[config.mk]
export PLATFORM = ihp-sg13g2
export DESIGN_NAME = ttt_move_ctrl
export DESIGN_NICKNAME = d
export VERILOG_FILES = /design/src/rtl/ttt_move_ctrl.sv
export SDC_FILE = /design/constraint.sdc
export NUM_CORES = 1
export LEC_CHECK = 0
export BUFFER_PORTS_ARGS = -buffer_cell sg13g2_buf_2
export CAP_MARGIN = 20
export CELL_PAD_IN_SITES_DETAIL_PLACEMENT = 0
export CELL_PAD_IN_SITES_GLOBAL_PLACEMENT = 1
export CORE_MARGIN = 24
export CORE_UTILIZATION = 24
export CTS_BUF_LIST = sg13g2_buf_8 sg13g2_buf_16
export CTS_CLUSTER_SIZE = 7
export DETAILED_ROUTE_END_ITERATION = 16
export MAX_ROUTING_LAYER = Metal4
export PLACE_DENSITY_LB_ADDON = 0.1
export REMOVE_ABC_BUFFERS = 1
export SLEW_MARGIN = 40
export SYNTH_ARGS = -nofsm -noshare
export SYNTH_HDL_FRONTEND = slang
export SYNTH_SLANG_ARGS = --single-unit
[constraint.sdc]
create_clock -name clk -period 1.7 [get_ports clk]
set_input_delay 0.425 -clock clk [delete_from_list [all_inputs] [get_ports clk]]
set_output_delay 0.425 -clock clk [all_outputs]
set_load 0.1 [all_outputs]
[src/rtl/ttt_move_ctrl.sv]
// ---------------------------------------------------------------------------
// ttt_move_ctrl
//
// Move controller for the tic-tac-toe datapath. Sits upstream of the
// cell-enable decoder: turns debounced button levels into a cursor index,
// commits the current player's mark with a one-cycle write strobe, tracks
// board occupancy, alternates turns and detects a win or a draw.
//
// Parameters
//   CURSOR_INIT  cursor index loaded on reset and on a new game (0..8)
//
// Ports
//   clk        in   system clock, rising-edge active
//   rst        in   asynchronous, active-high reset
//   btn_left   in   debounced level, move cursor one column left (wraps)
//   btn_right  in   debounced level, move cursor one column right (wraps)
//   btn_up     in   debounced level, move cursor one row up (wraps)
//   btn_down   in   debounced level, move cursor one row down (wraps)
//   btn_place  in   debounced level, place a mark / start a new game in DONE
//   sel        out  cursor cell index row*3+col, always 0..8
//   wr_en      out  one-cycle strobe: mark committed at cell sel
//   wr_player  out  owner of the committed mark (0 = X, 1 = O)
//   turn       out  player to move (0 = X, 1 = O)
//   board_x    out  bit i set = cell i holds X
//   board_o    out  bit i set = cell i holds O
//   illegal    out  one-cycle pulse after a place on an occupied cell
//   game_over  out  high while the game is finished
//   winner     out  00 none, 01 X, 10 O, 11 draw
// ---------------------------------------------------------------------------
module ttt_move_ctrl #(
  parameter int unsigned CURSOR_INIT = 0
) (
  input  logic       clk,
  input  logic       rst,
  input  logic       btn_left,
  input  logic       btn_right,
  input  logic       btn_up,
  input  logic       btn_down,
  input  logic       btn_place,
  output logic [3:0] sel,
  output logic       wr_en,
  output logic       wr_player,
  output logic       turn,
  output logic [8:0] board_x,
  output logic [8:0] board_o,
  output logic       illegal,
  output logic       game_over,
  output logic [1:0] winner
);

  localparam logic [3:0] SEL_INIT = 4'(CURSOR_INIT);

  typedef enum logic [1:0] {
    PLAY   = 2'd0,
    COMMIT = 2'd1,
    CHECK  = 2'd2,
    DONE   = 2'd3
  } state_t;

  // One action per cycle, chosen by fixed priority among the edge events.
  typedef enum logic [2:0] {
    ACT_NONE  = 3'd0,
    ACT_PLACE = 3'd1,
    ACT_LEFT  = 3'd2,
    ACT_RIGHT = 3'd3,
    ACT_UP    = 3'd4,
    ACT_DOWN  = 3'd5
  } act_t;

  state_t     state;
  state_t     state_nxt;
  act_t       act;

  // Button vectors are ordered {place, left, right, up, down}.
  logic [4:0] btn_now;
  logic [4:0] btn_hist;
  logic [4:0] btn_ev;

  logic [8:0] occupied;
  logic [8:0] sel_mask;
  logic       cell_free;
  logic       board_full;
  logic       mover_wins;

  // -------------------------------------------------------------------------
  // Helpers
  // -------------------------------------------------------------------------

  // True when any of the 8 lines is fully owned in the given board.
  function automatic logic has_line(input logic [8:0] b);
    logic rows, cols, diags;
    rows  = (b[0] & b[1] & b[2]) | (b[3] & b[4] & b[5]) | (b[6] & b[7] & b[8]);
    cols  = (b[0] & b[3] & b[6]) | (b[1] & b[4] & b[7]) | (b[2] & b[5] & b[8]);
    diags = (b[0] & b[4] & b[8]) | (b[2] & b[4] & b[6]);
    return rows | cols | diags;
  endfunction

  // Cursor movement with wrap inside the current row (left/right) or
  // column (up/down). Tables keep the index arithmetic out of the datapath.
  function automatic logic [3:0] cursor_step(input logic [3:0] s, input act_t a);
    logic [3:0] n;
    n = s;
    unique case (a)
      ACT_LEFT: begin
        case (s)
          4'd0: n = 4'd2;  4'd1: n = 4'd0;  4'd2: n = 4'd1;
          4'd3: n = 4'd5;  4'd4: n = 4'd3;  4'd5: n = 4'd4;
          4'd6: n = 4'd8;  4'd7: n = 4'd6;  4'd8: n = 4'd7;
          default: n = SEL_INIT;
        endcase
      end
      ACT_RIGHT: begin
        case (s)
          4'd0: n = 4'd1;  4'd1: n = 4'd2;  4'd2: n = 4'd0;
          4'd3: n = 4'd4;  4'd4: n = 4'd5;  4'd5: n = 4'd3;
          4'd6: n = 4'd7;  4'd7: n = 4'd8;  4'd8: n = 4'd6;
          default: n = SEL_INIT;
        endcase
      end
      ACT_UP: begin
        case (s)
          4'd0: n = 4'd6;  4'd1: n = 4'd7;  4'd2: n = 4'd8;
          4'd3: n = 4'd0;  4'd4: n = 4'd1;  4'd5: n = 4'd2;
          4'd6: n = 4'd3;  4'd7: n = 4'd4;  4'd8: n = 4'd5;
          default: n = SEL_INIT;
        endcase
      end
      ACT_DOWN: begin
        case (s)
          4'd0: n = 4'd3;  4'd1: n = 4'd4;  4'd2: n = 4'd5;
          4'd3: n = 4'd6;  4'd4: n = 4'd7;  4'd5: n = 4'd8;
          4'd6: n = 4'd0;  4'd7: n = 4'd1;  4'd8: n = 4'd2;
          default: n = SEL_INIT;
        endcase
      end
      default: n = s;
    endcase
    return n;
  endfunction

  // -------------------------------------------------------------------------
  // Edge detection and action priority
  // -------------------------------------------------------------------------
  assign btn_now = {btn_place, btn_left, btn_right, btn_up, btn_down};
  assign btn_ev  = btn_now & ~btn_hist;

  // NOTE: every variable written in an always_comb gets a default at the
  // top of the block; without it a missed branch would infer a latch.
  always_comb begin
    act = ACT_NONE;
    if      (btn_ev[4]) act = ACT_PLACE;
    else if (btn_ev[3]) act = ACT_LEFT;
    else if (btn_ev[2]) act = ACT_RIGHT;
    else if (btn_ev[1]) act = ACT_UP;
    else if (btn_ev[0]) act = ACT_DOWN;
  end

  // -------------------------------------------------------------------------
  // Board status
  // -------------------------------------------------------------------------
  assign occupied   = board_x | board_o;
  assign sel_mask   = 9'd1 << sel;
  assign cell_free  = ~occupied[sel];
  assign board_full = &occupied;
  // In CHECK, turn still names the player who just moved.
  assign mover_wins = has_line(turn ? board_o : board_x);

  // -------------------------------------------------------------------------
  // FSM: state register
  // -------------------------------------------------------------------------
  // NOTE: sequential state uses non-blocking assignments only, so every
  // flop samples the pre-edge values regardless of statement order.
  always_ff @(posedge clk or posedge rst) begin
    if (rst) state <= PLAY;
    else     state <= state_nxt;
  end

  // -------------------------------------------------------------------------
  // FSM: next-state logic
  // -------------------------------------------------------------------------
  always_comb begin
    state_nxt = state;
    unique case (state)
      PLAY:   if (act == ACT_PLACE && cell_free) state_nxt = COMMIT;
      COMMIT: state_nxt = CHECK;
      CHECK:  state_nxt = (mover_wins || board_full) ? DONE : PLAY;
      DONE:   if (act == ACT_PLACE) state_nxt = PLAY;
      default: state_nxt = PLAY;
    endcase
  end

  // -------------------------------------------------------------------------
  // FSM: outputs decoded from state
  // -------------------------------------------------------------------------
  always_comb begin
    wr_en     = 1'b0;
    game_over = 1'b0;
    wr_player = turn;
    unique case (state)
      COMMIT:  wr_en     = 1'b1;
      DONE:    game_over = 1'b1;
      default: ;
    endcase
  end

  // -------------------------------------------------------------------------
  // Datapath: history, cursor, board, turn, result, illegal pulse
  // -------------------------------------------------------------------------
  always_ff @(posedge clk or posedge rst) begin
    if (rst) begin
      btn_hist <= '0;
      sel      <= SEL_INIT;
      board_x  <= '0;
      board_o  <= '0;
      turn     <= 1'b0;
      illegal  <= 1'b0;
      winner   <= 2'b00;
    end else begin
      // History follows the buttons in every state, so events seen during
      // COMMIT/CHECK are consumed and dropped rather than queued.
      btn_hist <= btn_now;
      illegal  <= 1'b0;

      unique case (state)
        PLAY: begin
          if (act == ACT_PLACE) begin
            if (!cell_free) illegal <= 1'b1;
          end else begin
            sel <= cursor_step(sel, act);
          end
        end

        COMMIT: begin
          if (turn) board_o <= board_o | sel_mask;
          else      board_x <= board_x | sel_mask;
        end

        CHECK: begin
          if (mover_wins)      winner <= turn ? 2'b10 : 2'b01;
          else if (board_full) winner <= 2'b11;
          else                 turn   <= ~turn;
        end

        DONE: begin
          if (act == ACT_PLACE) begin
            board_x <= '0;
            board_o <= '0;
            sel     <= SEL_INIT;
            turn    <= 1'b0;
            winner  <= 2'b00;
          end
        end

        default: ;
      endcase
    end
  end

endmodule
# Word level (Yosys, flattened, before mapping)
# Memory sizes are Yosys's and may differ from the RTL's.
# Index checks and enable logic that the tools add are counted.
[totals]
romBits = 256
memories = 4
ram_bits = 0
elab_cells = 108
latchBits = 0
ff_bits = 33
[mem_list]
columns = ["name", "depth", "width", "read_ports", "rd_clocked_by_memory_dff", "write_ports", "line_no", "rtl"]
rows = [
  ["(no name shown)", 16, 4, 1, 0, 0, "105", "case (s)"],
  ["(no name shown)", 16, 4, 1, 0, 0, "113", "case (s)"],
  ["(no name shown)", 16, 4, 1, 0, 0, "121", "case (s)"],
  ["(no name shown)", 16, 4, 1, 0, 0, "129", "case (s)"],
]
[classes]
n_mul = 0
muxes = 34
n_lt_le_gt_ge = 1
n_shift = 1
addsub = 0
reduce_logical = 13
n_eq_ne = 17
bitwise = 30
div_mod_pow = 0
[op_table]
columns = ["operator", "n"]
rows = [
  ["$mux 9", 4],
  ["$pmux 9 s2", 2],
  ["$or 9x9->9", 3],
  ["$and 1x1->1", 16],
  ["$pmux 4 s4", 1],
  ["$mux 3", 5],
  ["$ne 2x2->1 const B", 7],
  ["$mux 2", 6],
  ["$mux 1", 9],
  ["$reduce_and 3->1", 3],
  ["$reduce_and 9->1", 1],
  ["$shl 1x4->9 const A", 1],
  ["$mux 4", 2],
  ["$pmux 2 s4", 1],
  ["$pmux 4 s2", 1],
  ["$reduce_and 4->1", 2],
  ["$or 1x1->1", 7],
  ["$eq 3x2->1 const B", 2],
  ["$eq 3x3->1 const B", 2],
  ["$reduce_bool 2->1", 3],
  ["$and 5x5->5", 1],
  ["$lt 4x5->1 const B", 1],
  ["$ne 5x1->1 const B", 1],
  ["$not 5->5", 1],
  ["other kinds (12)", 14],
]

# Logic depth before layout (Yosys ltp)
# Gate-level depths: netlist of run 1.
[depth]
ltp_word = 11
mapped_depth = 8
depth_no_buf = 6

# Least setup slack after synthesis of run 1
# OpenSTA, ideal clock, no wires.
[synth_path]
path_type = "register to register"
start = "register sel[0]"
end = "register sel[3]"
setup_ns = 0.127
setup_slack_ns = 0.324
stages_incl_launch_ff = 8
t_arrival_ns = 1.249
required_time_ns = 1.573
synth_period_minus_slack_ns = 1.376
path_cell_list = "dfrbpq_1 -> buf_4 -> nand3b_1 -> nor2_2 -> a22oi_1 -> nor2_1 -> a221oi_1 -> o21ai_1"
[synth_between]
elab_chain_cells = 4
elab_cells_between_ends = 7
[synth_rtl]
columns = ["element", "line_no", "rtl"]
rows = [
  ["from (decl)", "40", "output logic [3:0] sel,"],
  ["from (signal assigned)", "229", "sel <= cursor_step(sel, act);"],
  ["$mem_v2 16x4, on equally long branches", "--", ""],
  ["$pmux 4 s4 *", "103", "unique case (a)"],
  ["$mux 4 *", "226", "if (act == ACT_PLACE) begin"],
  ["$pmux 4 s2 *", "224", "unique case (state)"],
]
# Mark *: on every way between the ends. The rest lies on a longest branch, timed or not. The select of a mux whose other input is x is not followed.
# A chain may end at the register's enable or synchronous reset.

# Worst setup path in the final report of run 1
[layout_path]
start = "register state[1]"
end = "output game_over"
[layout_between]
elab_chain_cells = 2
[layout_rtl]
columns = ["element", "line_no", "rtl"]
rows = [
  ["from (decl)", "70", "state_t state;"],
  ["from (signal assigned)", "175", "else state <= state_nxt;"],
  ["$eq 2x2->1", "199", "unique case (state)"],
  ["$mux 1", "199", ""],
  ["to (decl)", "47", "output logic game_over,"],
]
# No other way between the ends.

==> impl_metrics.env, run 1 <==
export IMPL_ys_types=33
export IMPL_ios=36
export IMPL_dr_wl_metal3_um=4760
export IMPL_run_status="completed"
export IMPL_switching_power_mw=2.34
export IMPL_leakage_nw=685
export IMPL_routed_wl_um=10000
export IMPL_final_hold_violation_count=0
export IMPL_cts_sinks=33
export IMPL_postRouteAntennaNets=0
export IMPL_finish_net_count=319
export IMPL_port_buffer_count=35
export IMPL_vias_per_cell=6.41
export IMPL_die_y_um=174
export IMPL_rows=32
export IMPL_grt_overflow=0
export IMPL_startpoint_type="flop"
export IMPL_hold_depth=1
export IMPL_maxSlewViolCount=0
export IMPL_num_antenna_cells=0
export IMPL_multi_input_area_um2=1960
export IMPL_share_seq_of_total_power_pct=36.3
export IMPL_setup_viol=0
export IMPL_netlist_area_um2=3800
export IMPL_fmax_mhz=714
export IMPL_dieArea_um2=30200
export IMPL_cp_end_kind="primary output"
export IMPL_fin_crit_ns=1.40
export IMPL_switching_share_pct=47.9
export IMPL_cts_buffer_depth=2
export IMPL_netlist_area_leader_share_pct=42.5
export IMPL_tns_ns=0
export IMPL_final_fill_count=1086
export IMPL_start_util_pct=25.0
export IMPL_critical_path_class="flop to primary output"
export IMPL_p_comb_share_pct=50.6
export IMPL_ys_ff_latch=33
export IMPL_yosysSeqAreaShare_pct=42.5
export IMPL_coreArea_um2=15200
export IMPL_ir_worst_vdd_v=0.00918
export IMPL_areaGrowthSynthToFinish_pct=15.8
export IMPL_reg2reg_depth=7
export IMPL_yosys_area_top_type="dfrbpq_1"
export IMPL_ff_latch_area_um2=1620
export IMPL_drt_iter0_markers=90
export IMPL_route_detailed_drc=0
export IMPL_synth_area_top_cells="dfrbpq_1 43%, a21oi_1 6.7%, nor2_1 6.5%, o21ai_1 4.5%, a22oi_1 4.3%"
export IMPL_relSlewSlack_pct=89.3
export IMPL_required_ns=1.27
export IMPL_routabilityCongestion=0.644
export IMPL_clk_root_buffer_cell="buf_8"
export IMPL_worst_pin_slew_ns=0.267
export IMPL_via_count=2033
export IMPL_drv_fanout=0
export IMPL_fin_crit_sh_pct=82.3
export IMPL_clk_latency_ns=0.17
export IMPL_cap_violations=0
export IMPL_wl_metal2_um=5150
export IMPL_power_density_nw_per_um2=1110
export IMPL_internal_power_mw=2.54
export IMPL_ctsHoldBuffers=0
export IMPL_grt_antenna_before_repair=0
export IMPL_drive_gt1_share_pct=20.5
export IMPL_dominantRegCellSynth="dfrbpq_1"
export IMPL_cts_repair_resized=0
export IMPL_first_global_vias=2231
export IMPL_clk_pin_slew_ns=0.03
export IMPL_rsz0062_at_grt="no"
export IMPL_synthCells=253
export IMPL_die_x_um=174
export IMPL_arrival_ns=0.97
export IMPL_final_area_um2=4400
export IMPL_cp_max_fo=5
export IMPL_h_tree_depth=3
export IMPL_route_metal4_wl_um=142
export IMPL_hold_path_class="flop to flop"
export IMPL_cts_tree="done"
export IMPL_track_usage_pct=6.50
export IMPL_ys_warn_count=1
export IMPL_grt_pass1_wl_um=15900
export IMPL_dr_pass1_iters=4
export IMPL_avgSynthCellArea_um2=15.0
export IMPL_hold_slack_ns=0.321
export IMPL_cts_made_buffers=9
export IMPL_skew_ns=0.00398
export IMPL_wl_per_cell_um=31.7
export IMPL_placed_area_um2=4150
export IMPL_postCtsSetupBuffers=0
export IMPL_grt_max_degree=9
export IMPL_taps=0
export IMPL_hpwl_um=7990
export IMPL_clockPowerShare_pct=13.2
synthesized netlist by cell type, types with 2 or more instances:
master / n
nand2b_1: 5
nor2b_1: 9
buf_2: 5
a221oi_1: 6
buf_8: 2
nor2b_2: 2
a21o_1: 2
nand2_1: 12
inv_2: 2
nor3_1: 12
and2_1: 4
nor2_1: 34
nand2b_2: 4
nand3b_1: 2
nor3_2: 5
inv_1: 10
a22oi_1: 15
o21ai_1: 19
nor2_2: 3
mux2_1: 2
dfrbpq_1: 33
nand3_1: 11
or2_1: 11
a21oi_1: 28
nor4_1: 3
mux4_1: 2
buf_4: 4
power by group through the flow:
stage	logic (mW)	clock network [mW]	registers, mW
after floorplan	0.878	0	2.72
after global placement	2.50	0	1.79
after detailed placement	2.49	0	1.79
after CTS	2.49	0.661	1.78
after global routing	2.67	0.698	1.82
final	2.47	0.641	1.77
layout make-up:
type / instances / share of cell area [%]
Timing Repair Buffer: 60 / 11.6
Multi-Input combinational cell: 196 / 44.5
Inverter: 12 / 1.57
Sequential cell: 33 / 36.7
Clock inverter: 7 / 0.865
Clock buffer: 9 / 4.82
flip-flops by register name (all words and copies together), names as in the netlist:
name      cells
illegal       1
btn_hist      5
board_x       9
sel           4
turn          1
winner        2
board_o       9
state         2
logic make-up after synthesis:
group,share of synthesized area (%)
AND/OR/NAND/NOR,29.2
AO/OA/AOI/OAI,18.5
flip-flops,42.5
buffers and inverters,5.97
multiplexers,3.49
XOR/XNOR,0.382
per-layer routing:
metal	vias to the layer above	share of wire, %	global-route usage, %
Metal1	1050	-	-
Metal2	959	51	11.3
Metal3	24	47	7.84
Metal4	0	1.4	0
Metal5	-	0	-
metrics by stage:
| stage | total power [mW] | util (%) | setup WS [ns] | cells |
|---|---|---|---|---|
| detailed placement | 4.28 | 27.3 | 0.253 | 301 |
| global placement | 4.29 | 27.3 | 0.247 | 301 |
| global route | 5.18 | 28.9 | 0.193 | 317 |
| floorplan | 3.60 | - | 0.106 | 241 |
| CTS | 4.93 | 28.9 | 0.276 | 317 |
| finish | 4.87 | 28.9 | 0.300 | 317 |
cell usage in the layout (no fill, tap or decap), drive strengths merged, types with 4 or more instances in the layout:
cell type	synthesis	layout
buf	12	69
inv	12	19
nand3	11	11
nor4	4	4
a22oi	15	15
nand2	12	12
and2	4	4
nor2b	11	11
a21oi	28	28
nor3	17	17
nor2	37	37
o21ai	19	19
a221oi	6	6
or2	11	11
dfrbpq	33	33
nand2b	9	9
worst paths after layout:
kind	from	endpoint	slack, ns
min reg2reg	state[0]	illegal	0.32
max in group asynchronous	rst	btn_hist[4]	0.78
min in group asynchronous	rst	board_o[5]	0.58
max reg2reg	sel[0]	sel[3]	0.39
min	state[0]	illegal	0.32
max	state[1]	game_over	0.30
critical path, stage by stage, from the launching register on:
cell	delay, ns
dfrbpq_1	0.22
buf_1	0.17
inv_2	0.07
nor2_2	0.10
buf_2	0.24
Power figures use the tool's default switching activity.
==> run 2: changes to the inputs <==
--- a/config.mk
+++ b/config.mk
@@ -5,6 +5,7 @@
 export SDC_FILE = /design/constraint.sdc
 export NUM_CORES = 1
 export LEC_CHECK = 0
+export ABC_AREA = 1
 export BUFFER_PORTS_ARGS = -buffer_cell sg13g2_buf_2
 export CAP_MARGIN = 20
 export CELL_PAD_IN_SITES_DETAIL_PLACEMENT = 0
==> constraint.sdc (replaced) <==
create_clock -name clk -period 1.2 [get_ports clk]
set_input_delay 0.3 -clock clk [delete_from_list [all_inputs] [get_ports clk]]
set_output_delay 0.3 -clock clk [all_outputs]
set_load 0.1 [all_outputs]
==> run 2 against run 1 <==
  * Global-route usage down 0.52 points
  * Total power up 51%
  * Sequential cell count unchanged
  * First-iteration DRC count down 22%
  * Clock power up 42%
  * Setup slack worse by 0.28 ns
  * Utilization up 1.9 points
  * Design area up 12%
  * Highest routed layer unchanged
==> impl_metrics.env, run 2 <==
export IMPL_run_status="completed"
export IMPL_postRouteAntennaNets=0
export IMPL_h_tree_depth=3
export IMPL_start_util_pct=24.6
export IMPL_ir_worst_vdd_v=0.00769
export IMPL_track_usage_pct=5.98
export IMPL_tns_ns=0
export IMPL_skew_ns=0.00287
export IMPL_power_mw=7.36
export IMPL_rsz0062_at_grt="yes"
export IMPL_cp_max_fo=8
export IMPL_clk_pin_slew_ns=0.03
export IMPL_vias_per_cell=5.41
export IMPL_grt_antenna_before_repair=0
export IMPL_clk_root_buffer_cell="buf_8"
export IMPL_rr_startpoint="turn"
export IMPL_areaGrowthSynthToFinish_pct=25.6
export IMPL_hold_path_class="input port to flop"
export IMPL_yosysSeqAreaShare_pct=41.3
export IMPL_worst_pin_slew_ns=0.313
export IMPL_routabilityCongestion=0.597
export IMPL_fin_cells=399
export IMPL_die_x_um=176
export IMPL_ys_ff_latch=33
export IMPL_leakage_nw=703
export IMPL_final_common_cell="nand2_1"
export IMPL_ys_warn_count=1
export IMPL_coreArea_um2=15900
export IMPL_cap_violations=0
export IMPL_cp_slowest_stage_delay_ns=0.21
export IMPL_drv_fanout=0
export IMPL_setup_viol=0
export IMPL_final_cell_mix="59 x nand2_1, 48 x nor2_1, 42 x nand2_2, 40 x buf_2, 40 x buf_1"
export IMPL_fmax_mhz=848
export IMPL_route_detailed_drc=0
export IMPL_dieArea_um2=30900
export IMPL_cts_tree="done"
export IMPL_min_to="btn_hist[3]"
export IMPL_grt_overflow=0
export IMPL_slowest_stage="dfrbpq_2"
export IMPL_avgSynthCellArea_um2=12.9
export IMPL_reg2reg_depth=13
export IMPL_wl_per_cell_um=23.8
export IMPL_port_buffer_count=35
export IMPL_cp_cell_sequence="buf_4, nand2_1, nand2_2, nand2_1, nand2_2, nand2_2, nand2_2, nor2_2, nand2_2, nand2_2, nand2_2, nand2_2, nand2_2"
export IMPL_synth_most_common_cell="nand2_1"
export IMPL_die_y_um=176
export IMPL_cp_common_cell="nand2_2"
export IMPL_startpoint_type="flop"
export IMPL_hpwl_um=7800
export IMPL_fin_crit_sh_pct=98.3
export IMPL_cp_end_kind="flop"
export IMPL_ff2ff_setup_slack_ns=0.02
export IMPL_dr_pass1_iters=4
export IMPL_clk_latency_ns=0.17
export IMPL_taps=0
export IMPL_cts_sinks=33
export IMPL_cts_made_buffers=9
export IMPL_power_density_nw_per_um2=1500
export IMPL_yosys_area_top_type="dfrbpq_1"
export IMPL_final_fill_count=1140
export IMPL_dp_cells=379
export IMPL_finish_net_count=401
export IMPL_dominantRegCellSynth="dfrbpq_1"
export IMPL_fin_crit_ns=1.18
export IMPL_relSlewSlack_pct=87.5
export IMPL_dp_slack_ns=-0.0380
export IMPL_hold_slack_ns=0.219
export IMPL_num_antenna_cells=0
export IMPL_synthCells=303
export IMPL_first_global_vias=2326
export IMPL_top_regs="board_o x9, board_x x9, btn_hist x5"
export IMPL_netlist_area_leader_share_pct=41.3
export IMPL_ys_types=29
export IMPL_netlist_top_cells_count="74 x nand2_1, 49 x nor2_1, 33 x dfrbpq_1, 27 x a21oi_1, 27 x nand2_2"
export IMPL_hold_depth=1
export IMPL_rr_endpoint="winner[1]"
export IMPL_ios=36
export IMPL_ctsHoldBuffers=0
export IMPL_final_hold_violation_count=0
export IMPL_hold_start="btn_left"
export IMPL_netlist_area_um2=3920
export IMPL_drive_gt1_share_pct=29.8
export IMPL_critical_path_class="flop to flop"
export IMPL_rows=33
export IMPL_synth_area_top_cells="dfrbpq_1 41%, nand2_1 14%, nor2_1 9.1%, nand2_2 7.5%, a21oi_1 6.3%"
export IMPL_routed_wl_um=9510
export IMPL_required_ns=1.26
export IMPL_cts_buffer_depth=2
export IMPL_drt_iter0_markers=70
export IMPL_fin_ws_ns=0.0209
export IMPL_grt_pass1_wl_um=14800
export IMPL_grt_max_degree=9
export IMPL_maxSlewViolCount=0
export IMPL_via_count=2158
export IMPL_arrival_ns=1.24
-- run 2: cell count changes in the layout (fill, tap and decap cells not counted), moves of 14 or more --
cell     change
buf_1       +18
nand2_1     +47
inv_1       +15
nor2_1      +14
a22oi_1     -14
nand2_2     +42
-- run 2: what timing repair did --
action / CTS / global route
pin swaps: 1 / 10
resized for setup: 1 / 19
setup buffers: 0 / 4
endpoints found under the setup margin: 4 / 7
-- run 2: through the flow --
step / util, % / cell area [um2]
finish: 30.9 / 4920
global route: 30.9 / 4920
CTS: 30.2 / 4800
detailed placement: 28.6 / 4550
global placement: 28.6 / 4550
floorplan: - / 3810
-- run 2: worst max path at each step --
stage	startpoint	depth (start not counted)	endpoint
2_1_floorplan	turn	12	winner[0]
3_3_place_gp	btn_left	11	sel[0]
3_5_place_dp	btn_up	12	sel[0]
4_1_cts	turn	13	winner[0]
5_1_grt	turn	13	winner[1]
6_report	turn	13	winner[1]
-- run 2: where the power goes --
| group | switching [mW] | internal (mW) |
|---|---|---|
| clock network | 0.344 | 0.567 |
| registers | 0.283 | 2.10 |
| logic | 2.90 | 1.16 |
| total | 3.53 | 3.83 |
-- run 2: area by class of cell --
| class | count | area, um2 | share of cell area (%) |
|---|---|---|---|
| inverters | 31 | 183 | 3.73 |
| flip-flops and latches | 33 | 1620 | 32.9 |
| multi-input cells | 233 | 2070 | 42.0 |
| repair buffers | 86 | 798 | 16.2 |
| clock inverters | 7 | 38.1 | 0.775 |
| clock buffers | 9 | 212 | 4.32 |
-- run 2: routing by layer --
metal / GRT usage (%) / vias to the layer above / wire length [um]
Metal3: 7.33 / 20 / 4470
Metal4: 0 / 0 / 85
Metal1: - / 1176 / -
Metal2: 10.2 / 962 / 4960
Metal5: - / - / 0
-- run 2: logic make-up (layout without fill, tap and decap cells) --
logic type             Yosys count  count (layout)  synth area share [%]
buffers and inverters           37             133                  7.41
AND/OR/NAND/NOR                192             192                  41.5
XOR/XNOR                         1               1                 0.371
AO/OA/AOI/OAI                   40              40                  9.45
flip-flops                      33              33                  41.3
-- run 2: critical path: cells and delay by family, from the launching register on --
| kind | cells | cell delay (ns) |
|---|---|---|
| and+or+nand+nor | 12 | 0.73 |
| buffers and inverters | 1 | 0.11 |
| DFF | 1 | 0.21 |
